`config.mk`:
```
export PLATFORM = ihp-sg13g2
export DESIGN_NAME = seq_divider
export DESIGN_NICKNAME = d
export VERILOG_FILES = /design/src/rtl/seq_divider.sv
export SDC_FILE = /design/constraint.sdc
export NUM_CORES = 1
export LEC_CHECK = 0
export BUFFER_PORTS_ARGS = -buffer_cell sg13g2_buf_2
export CAP_MARGIN = 20
export CORE_UTILIZATION = 55
export CTS_CLUSTER_SIZE = 6
export DETAILED_ROUTE_END_ITERATION = 8
export PLACE_DENSITY = 0.84
export SLEW_MARGIN = 10
export SYNTH_ARGS = -nofsm -noshare
export SYNTH_HDL_FRONTEND = slang
export SYNTH_SLANG_ARGS = --single-unit
```
`constraint.sdc`:
```
create_clock -name clk -period 1.43 [get_ports clk]
set_input_delay 0.143 -clock clk [delete_from_list [all_inputs] [get_ports clk]]
set_output_delay 0.143 -clock clk [all_outputs]
set_load 0.02 [all_outputs]
```
`src/rtl/seq_divider.sv`:
```
// Sequential restoring divider: 2N-bit dividend / N-bit divisor, one quotient bit per clock.
// Optional macro SEQ_DIVIDER_ZERO_FAST_EN: a zero divisor skips the BUSY schedule.
module seq_divider #(
    parameter int unsigned N = 3
) (
    input  logic             clk,
    input  logic             rst,
    input  logic [2*N-1:0]   dividend,
    input  logic [N-1:0]     divisor,
    input  logic             start,
    output logic             busy,
    output logic             done,
    output logic [2*N-1:0]   quotient,
    output logic [N-1:0]     remainder,
    output logic             div_by_zero
);

    localparam int unsigned CW = $clog2(2*N+1);

    typedef enum logic [1:0] {
        IDLE,
        BUSY,
        DONE
    } state_t;

    state_t           state_q;
    logic [N-1:0]     prem_q;
    logic [2*N-1:0]   shreg_q;
    logic [N-1:0]     dvsr_q;
    logic [CW-1:0]    cnt_q;
    logic             busy_q;
    logic             done_q;
    logic             dbz_q;
    logic [2*N-1:0]   quot_q;
    logic [N-1:0]     rem_q;

    logic [N:0]       shifted_d;
    logic [N:0]       trial_d;
    logic             qbit_d;
    logic [N-1:0]     prem_d;
    logic [2*N-1:0]   shreg_d;

    // The stored partial remainder is always below the divisor, so N bits hold it;
    // only the shifted value needs the extra bit for the trial subtraction.
    always_comb begin
        shifted_d = {prem_q, shreg_q[2*N-1]};
        trial_d   = shifted_d - {1'b0, dvsr_q};
        qbit_d    = ~trial_d[N];
        prem_d    = qbit_d ? trial_d[N-1:0] : shifted_d[N-1:0];
        shreg_d   = {shreg_q[2*N-2:0], qbit_d};
    end

    always_ff @(posedge clk or posedge rst) begin
        if (rst) begin
            state_q <= IDLE;
            prem_q  <= '0;
            shreg_q <= '0;
            dvsr_q  <= '0;
            cnt_q   <= '0;
            busy_q  <= 1'b0;
            done_q  <= 1'b0;
            dbz_q   <= 1'b0;
            quot_q  <= '0;
            rem_q   <= '0;
        end else begin
            unique case (state_q)
                IDLE: begin
                    if (start) begin
                        dvsr_q  <= divisor;
                        shreg_q <= dividend;
                        prem_q  <= '0;
                        cnt_q   <= CW'(2*N);
                        quot_q  <= '0;
                        rem_q   <= '0;
                        dbz_q   <= 1'b0;
`ifdef SEQ_DIVIDER_ZERO_FAST_EN
                        if (divisor == '0) begin
                            state_q <= DONE;
                        end else begin
                            busy_q  <= 1'b1;
                            state_q <= BUSY;
                        end
`else
                        busy_q  <= 1'b1;
                        state_q <= BUSY;
`endif
                    end
                end
                BUSY: begin
                    prem_q  <= prem_d;
                    shreg_q <= shreg_d;
                    cnt_q   <= cnt_q - CW'(1);
                    if (cnt_q == CW'(1)) begin
                        busy_q  <= 1'b0;
                        done_q  <= 1'b1;
                        state_q <= DONE;
                        if (dvsr_q == '0) begin
                            quot_q <= '1;
                            rem_q  <= '0;
                            dbz_q  <= 1'b1;
                        end else begin
                            quot_q <= shreg_d;
                            rem_q  <= prem_d;
                        end
                    end
                end
                DONE: begin
`ifdef SEQ_DIVIDER_ZERO_FAST_EN
                    // Fast zero path enters DONE with done low; raise it one edge later.
                    if (!done_q) begin
                        done_q <= 1'b1;
                        quot_q <= '1;
                        rem_q  <= '0;
                        dbz_q  <= 1'b1;
                    end else begin
                        done_q  <= 1'b0;
                        state_q <= IDLE;
                    end
`else
                    done_q  <= 1'b0;
                    state_q <= IDLE;
`endif
                end
                default: state_q <= IDLE;
            endcase
        end
    end

    assign busy        = busy_q;
    assign done        = done_q;
    assign quotient    = quot_q;
    assign remainder   = rem_q;
    assign div_by_zero = dbz_q;

endmodule

```
==> results of run 1 <==
[cells in the final DEF (no fill, tap or decap), types with 4 or more instances in the layout]
master,instances
sg13g2_a21oi_1,11
sg13g2_a22oi_1,8
sg13g2_buf_1,6
sg13g2_buf_2,34
sg13g2_dfrbpq_1,29
sg13g2_inv_1,10
sg13g2_nand2_1,18
sg13g2_nand2b_1,4
sg13g2_nor2_1,8
sg13g2_nor2b_1,11
sg13g2_o21ai_1,17
[routing by layer]
metal | global-route usage (%) | up-vias | wire, um
Metal3 | 9.47 | 35 | 1870
Metal1 | - | 593 | -
Metal5 | 0 | - | 0
Metal4 | 0 | 0 | 175
Metal2 | 17.0 | 554 | 2420
[power by group]
group	switching, mW	internal, mW
clock network	0.187	0.129
registers	0.198	1.60
logic	0.580	0.495
[registers in the layout, indices dropped and copies added (netlist names)]
register     cells
quotient         6
cnt_q            3
prem_q           3
busy             1
done             1
shreg_q          6
div_by_zero      1
remainder        3
state_q          2
dvsr_q           3
[cell families after synthesis]
group                     share of synthesized area (%)
muxes                                              3.69
buffers and inverters                              4.25
DFF                                                55.5
xor gates and xnor gates                           2.84
and+or+nand+nor                                    17.2
AOI/OAI and AO/OA                                  16.6
[worst max-delay path, cell delays in order, from the launching register on]
cell,delay (ns)
sg13g2_dfrbpq_1,0.23
sg13g2_nor2b_2,0.16
sg13g2_a21oi_2,0.09
sg13g2_a21oi_2,0.12
sg13g2_mux2_2,0.21
sg13g2_xnor2_1,0.11
sg13g2_o21ai_1,0.11
[area by class of cell]
| class | instances | share of cell area [%] |
|---|---|---|
| Clock buffer | 9 | 2.84 |
| Timing Repair Buffer | 31 | 9.41 |
| Sequential cell | 29 | 49.5 |
| Multi-Input combinational cell | 104 | 35.9 |
| Inverter | 9 | 1.83 |
| Clock inverter | 3 | 0.569 |
[final timing paths]
path | slack [ns] | cells after the start | to
max | 0.28 | 6 | remainder[1]
min | 0.12 | 2 | dvsr_q[2]
max reg2reg | 0.28 | 6 | remainder[1]
min reg2reg | 0.29 | 2 | done
max in group asynchronous | 0.88 | 3 | quotient[4]
min in group asynchronous | 0.27 | 2 | prem_q[2]
[metrics by stage]
step                instances  area (um2)
global placement          173        2770
CTS                       185        2870
floorplan                 147        2560
finish                    185        2870
global route              185        2870
detailed placement        173        2770
==> summary.md, run 1 <==
The total standard cell area after synthesis was 2560 um2. In the post-synthesis netlist, the cell with the most instances is sg13g2_dfrbpq_1. Adding up every negative setup slack in the final design gives 0 ns. The analysis attributes to cell leakage a power of 108 nW. The run finished with clean final reports.

The die is 103 um tall. The hold slack is 0.116 ns, and the worst max-slew margin expressed relative to the limit is 89.5%. Summing all multi-input logic gate instances after layout gives 1030 um2. Among all flip-flop cells after synthesis, the most frequent one is sg13g2_dfrbpq_1. The fraction of final layout cells sized beyond drive strength 1 was 24.9%; the relative area change from synthesis to final layout was 12.2%. For the total wire length after detailed routing, the log shows 4460 um. The die covers 10,700 um2. The run gives 0 as the diode insertion count for antenna repair. Sorting the synthesized cells by how often they occur yields sg13g2_dfrbpq_1 (29), sg13g2_nand2_1 (18), sg13g2_o21ai_1 (17), sg13g2_a21oi_1 (11), sg13g2_nor2b_1 (11). Setup slack on the critical path of the routed design comes to 0.278 ns. The cell sitting at the root of the clock tree is a sg13g2_buf_2.

The number of max-fanout violations in the final report came out at 0. For the pin with the worst max-slew slack, the measured transition is 0.264 ns. The final max-slew violation count is 0, and the total power per unit cell area is 1110 nW/um2. For the overall power consumption, the log shows 3.19 mW. For this run, the post-layout net count is 196. Entering global routing, the biggest net connects 9 pins. Dividing the final minimum period by the clock period gives 80.6%. Sequential cells were found to cover 55.5% of the synthesized design area. The type of the most critical hold path was in -> reg. Setup repair after global routing left no endpoint under its margin. The register area is 1420 um2.

In the post-synthesis netlist, the biggest area contributors are sg13g2_dfrbpq_1 (55%), sg13g2_o21ai_1 (6.0%), sg13g2_nand2_1 (5.1%). The filler cells instantiated in the layout total 211. The initial utilization of the core area, before any placement, comes to 58.9%. The number of tap cells inserted is 0. The tools report the number of failing hold endpoints at the final stage as 0. Once detailed placement completed, the half-perimeter wirelength came to 3390 um.

The tools report the number of warnings printed during yosys synthesis as 1. Number of port buffers: 23. Subtracting the final worst setup slack from the clock period gives 1.15 ns.

The top cell type by total area after synthesis is sg13g2_dfrbpq_1. TritonCTS built the clock tree. The congestion estimate from routability-driven global placement came to 0.489. The region available for standard cell placement spans 4350 um2. The final cell utilization of the core came out at 66.0%.

Dividing the detail-routed wire length by the instance count gives 24.1 um. The tools report the critical path launch point type as a flip-flop. The number of register bits inferred by synthesis is 29, and the number of iterations in the first detailed-routing pass is 4. On the final layout, the worst clock skew is 0.0107 ns. The longest clock path from root to sink contains 2 buffers. CTS built an H-tree with a depth of 3. The startpoint identified for the worst hold timing path is divisor[2]. The sink count of the clock tree was 29.

The top fanout value on the critical path came out at 5. The tools report the overall routing resource usage as 6.37%. For this block, the initial DRC count from the detailed router was 101. Remaining global-route overflow: 0. Endpoint class of the critical path: a flip-flop.

The synthesized netlist cell count is 147. Detailed routing inserted a total of 1,182 vias. After synthesis, the mean cell area works out to 17.4 um2. The startpoint identified for the worst register-to-register timing path is dvsr_q[0]. When the netlist entered floorplanning its net count stood at 159. The later pin in the worst-skew pair is clocked with a latency of 0.23 ns.

The tools report the count of instances resized after the clock tree is built as 0. The number of antenna violations at the first check in global routing is 0. The first element of the critical path is dvsr_q[0].

The fraction of synthesized cell area taken by the top area cell type was 55.5%; the number of buffers added by the clock tree synthesis step was 9. The number of I/O pins came out at 24. Row generation in the floorplan step produced 17 rows. For the via count of the first global-routing pass, the log shows 1,155. Data arrives at the worst endpoint at 1.24 ns.

The run gives 7370 um as the first-pass GRT wire length. The setup fix buffers added after clock tree synthesis was 0; the clock-pin slew reported for the worst setup and hold paths after clock tree synthesis was 0.05 ns. Setup violations remaining at the end of the flow were counted as 0.

After clock tree synthesis, the flow added hold-fix buffers numbering 0. At the placement stage, the worst setup path has a slack of 0.291 ns. Via density per instance: 6.39. The detail route stage leaves a number of antenna-violating nets equal to 0.

The maximum vdd drop was 10,500 uV; the total of max-cap violations was 0. For this run, design rule violations remaining after detail routing come to 0. The floorplan step set the die width to 103 um. The critical path class is reg -> reg.

The tools report the distinct cell type count after synthesis as 27. The timing-limited maximum frequency was 868 MHz; the required time at the worst-slack endpoint was 1.52 ns.
No activity file was read; power rests on OpenSTA's default activity.
==> run 2, diff against run 1 <==
==> constraint.sdc (replaced) <==
create_clock -name clk -period 1.1 [get_ports clk]
set_input_delay 0.11 -clock clk [delete_from_list [all_inputs] [get_ports clk]]
set_output_delay 0.11 -clock clk [all_outputs]
set_load 0.02 [all_outputs]
==> summary.md, run 2 (synthesis results as in run 1) <==
The count of hold-fix buffers inserted at cts was 0 (unchanged). The cell that appears most often on the critical path is sg13g2_a21oi_2. The logs give 7760 um (+5.3%) for the first-pass GRT wire length and 68.8% (+2.7 points) for the final cell utilization of the core.

The estimated wirelength of the detail-placed design is 3600 um (+6.1%), and the sink count of the clock tree is 29 (unchanged). The core box area was 4350 um2 (unchanged); the number of I/O pins was 24 (unchanged). The vertical extent of the die was 103 um (unchanged). The run gives 209 (+6.6%) as the final net count. The critical path is of the reg -> reg type. The kind of cell with the highest combined delay on the critical path is compound AO/OA/AOI/OAI gates. The buffer and inverter count on the worst path was 0 (unchanged). The number of port buffers is 23 (unchanged), and the clock-pin slew reported for the worst setup and hold paths after clock tree synthesis is 0.06 ns (about the same). The via count of the first global-routing pass was 1,258 (+8.9%). Type of the most critical hold path: in -> reg. For the detailed-route via count, the log shows 1,224 (+3.6%).

STA classifies the critical path startpoint as a flip-flop. The tools report the overall routing resource usage as 6.70% (+0.33 points). The tools report the hold slack as 0.0714 ns (-0.0442 ns). On the critical path, the stage with the largest delay is an instance of sg13g2_mux2_2.

The tools report the diode insertion count for antenna repair as 0 (unchanged). The tools report the remaining global-route overflow as 0 (unchanged). For the final max-slew violation count, the log shows 0 (unchanged). The number of antenna violations at the first check in global routing was 0 (unchanged); the top fanout value on the critical path was 3 (-2). TritonCTS built the clock tree.

The logs give 0 (unchanged) for the number of tap cells inserted and 54.3% (-2.1 points) for the portion of total power attributed to sequential cells. The cell-internal power was 2.98 mW (+34%). The share of the clock period used by the worst path is 96.4% (+16 points).

The starting DRC count in detailed routing was 109 (+7.9%). For the maximum number of pins on one net before global-route repair, the log shows 9 (unchanged). The total of max-cap violations was 0 (unchanged). The fraction of final layout cells sized beyond drive strength 1 came out at 27.8% (+2.9 points).

The transition time at the pin with the least slew margin was 0.196 ns (-0.0679 ns). The number of levels in the clock H-tree is 3 (unchanged), and the combinational power share is 36.3% (+2.6 points). The data arrival time at the worst-slack endpoint came out at 1.16 ns (-0.08 ns). The number of buffers added by the clock tree synthesis step was 9 (unchanged); the chip width was 103 um (unchanged). The tools report the number of iterations in the first detailed-routing pass as 4 (unchanged). The total power per unit cell area came out at 1440 nW/um2 (+30%).

In the layout the commonest cells are sg13g2_buf_2 (37), sg13g2_dfrbpq_1 (26), sg13g2_o21ai_1 (17), sg13g2_nand2_1 (17), sg13g2_buf_1 (16). The run gives 92.2% (+2.7 points) as the worst max-slew margin expressed relative to the limit. The via density per instance was 6.18 (-3.2%). The run finished with clean final reports. The final critical-path required period was 1.06 ns (-0.0920 ns); the maximum vdd drop was 12,600 uV (+20%). The die footprint was 10,700 um2 (unchanged); the relative area change from synthesis to final layout was 16.8%. The switching power summed over all nets was 1.32 mW (+37%); the required time at the worst-slack endpoint was 1.20 ns (-0.32 ns). The run gives 0 (unchanged) as the number of failing hold endpoints at the final stage. The buffer levels on the longest clock path was 2 (unchanged). Final cell count without fillers: 198 (+7.0%). The worst setup path is captured at a flip-flop. The leading cell type in the layout, fill and taps excluded is sg13g2_buf_2.

The run gives 58.9% (unchanged) as the initial standard-cell utilization of the core. The count of fill cells added during filler insertion was 223 (+5.7%); the switching power share of the total was 30.7% (+0.44 points). For the final number of setup-violating endpoints, the log shows 0 (unchanged).

The number of design rule violations left after detail routing is 0 (unchanged). The overall power consumption was 4.30 mW (+35%); the routed length per placed instance was 23.7 um (-1.5%). Setup repair after global routing could not meet its margin everywhere. The largest incremental delay on the critical path is 0.21 ns (-0.02 ns). The insertion delay of the later-clocked pin in the worst-skew pair came out at 0.23 ns (about the same). Buffer type at the clock tree root: sg13g2_buf_2. The run gives 0.00946 ns (-0.00124 ns) as the post-route clock skew. The logs give 9.4% (-0.5 points) for the share of total power in the clock network and 943 MHz (+8.7%) for the timing-limited maximum frequency. The static leakage is 101 nW (-7.2%). Traced cell by cell, the critical path runs through nor2b_2 > a21oi_2 > a21oi_2 > mux2_2 > xnor2_1 > o21ai_1. The number of placement rows is 17 (unchanged), and the number of max-fanout violations in the final report is 0 (unchanged).

The logs give 178 (+2.9%) for the total placed cells including tap cells and 0 (unchanged) for the remaining antenna violation count. The tools report the final weighted congestion of routability-driven global placement as 0.495 (+1.2%). The total wire length after detailed routing was 4700 um (+5.4%).
-- run 2: routing by layer --
layer | routed length (um) | vias up | track usage, % | part of all wire [%]
Metal1 | - | 618 | - | -
Metal2 | 2630 | 558 | 19.1 | 56
Metal3 | 1790 | 48 | 9.10 | 38
Metal4 | 277 | 0 | 0 | 5.9
Metal5 | 0 | - | 0 | 0
-- run 2: final cells by class --
class,count,area (um2),share of cell area [%]
Clock buffer,9,81.6,2.73
Inverter,9,52.6,1.76
Clock inverter,3,16.3,0.546
Multi-Input combinational cell,104,1040,34.9
Timing Repair Buffer,44,370,12.4
Sequential cell,29,1430,47.7
-- run 2: path summary, 6_finish.rpt --
check | from | endpoint | slack (ns) | cells past startpoint
worst max register to register | dvsr_q[0] | remainder[1] | 0.04 | 6
worst min-delay path | divisor[1] | dvsr_q[1] | 0.07 | 2
max in group asynchronous | rst | quotient[3] | 0.63 | 3
worst max-delay path | dvsr_q[0] | remainder[1] | 0.04 | 6
min in group asynchronous | rst | dvsr_q[1] | 0.24 | 2
worst min register to register | div_by_zero | div_by_zero | 0.29 | 2
-- run 2: power groups by stage --
stage / clock (mW) / sequential, mW / combinational [mW]
floorplan: 0 / 2.37 / 0.986
global placement: 0 / 2.32 / 1.36
detailed placement: 0 / 2.35 / 1.45
CTS: 0.408 / 2.33 / 1.47
global route: 0.466 / 2.37 / 1.73
finish: 0.403 / 2.33 / 1.56
-- run 2: stage by stage --
step           setup slack, ns  setup TNS [ns]  cell area (um2)
6_report                0.0401               0             2990
5_1_grt                -0.0192         -0.0606             2990
4_1_cts                0.00279               0             2920
3_5_place_dp           -0.0242         -0.0287             2810
3_3_place_gp            0.0858               0             2810
2_1_floorplan           0.0847               0             2560
-- run 2: timing repair --
item / CTS / global route
setup endpoints to repair: 4 / 12
pin swaps: 1 / 10
gates cloned: 0 / 0
setup buffers: 1 / 7
resized for setup: 1 / 7
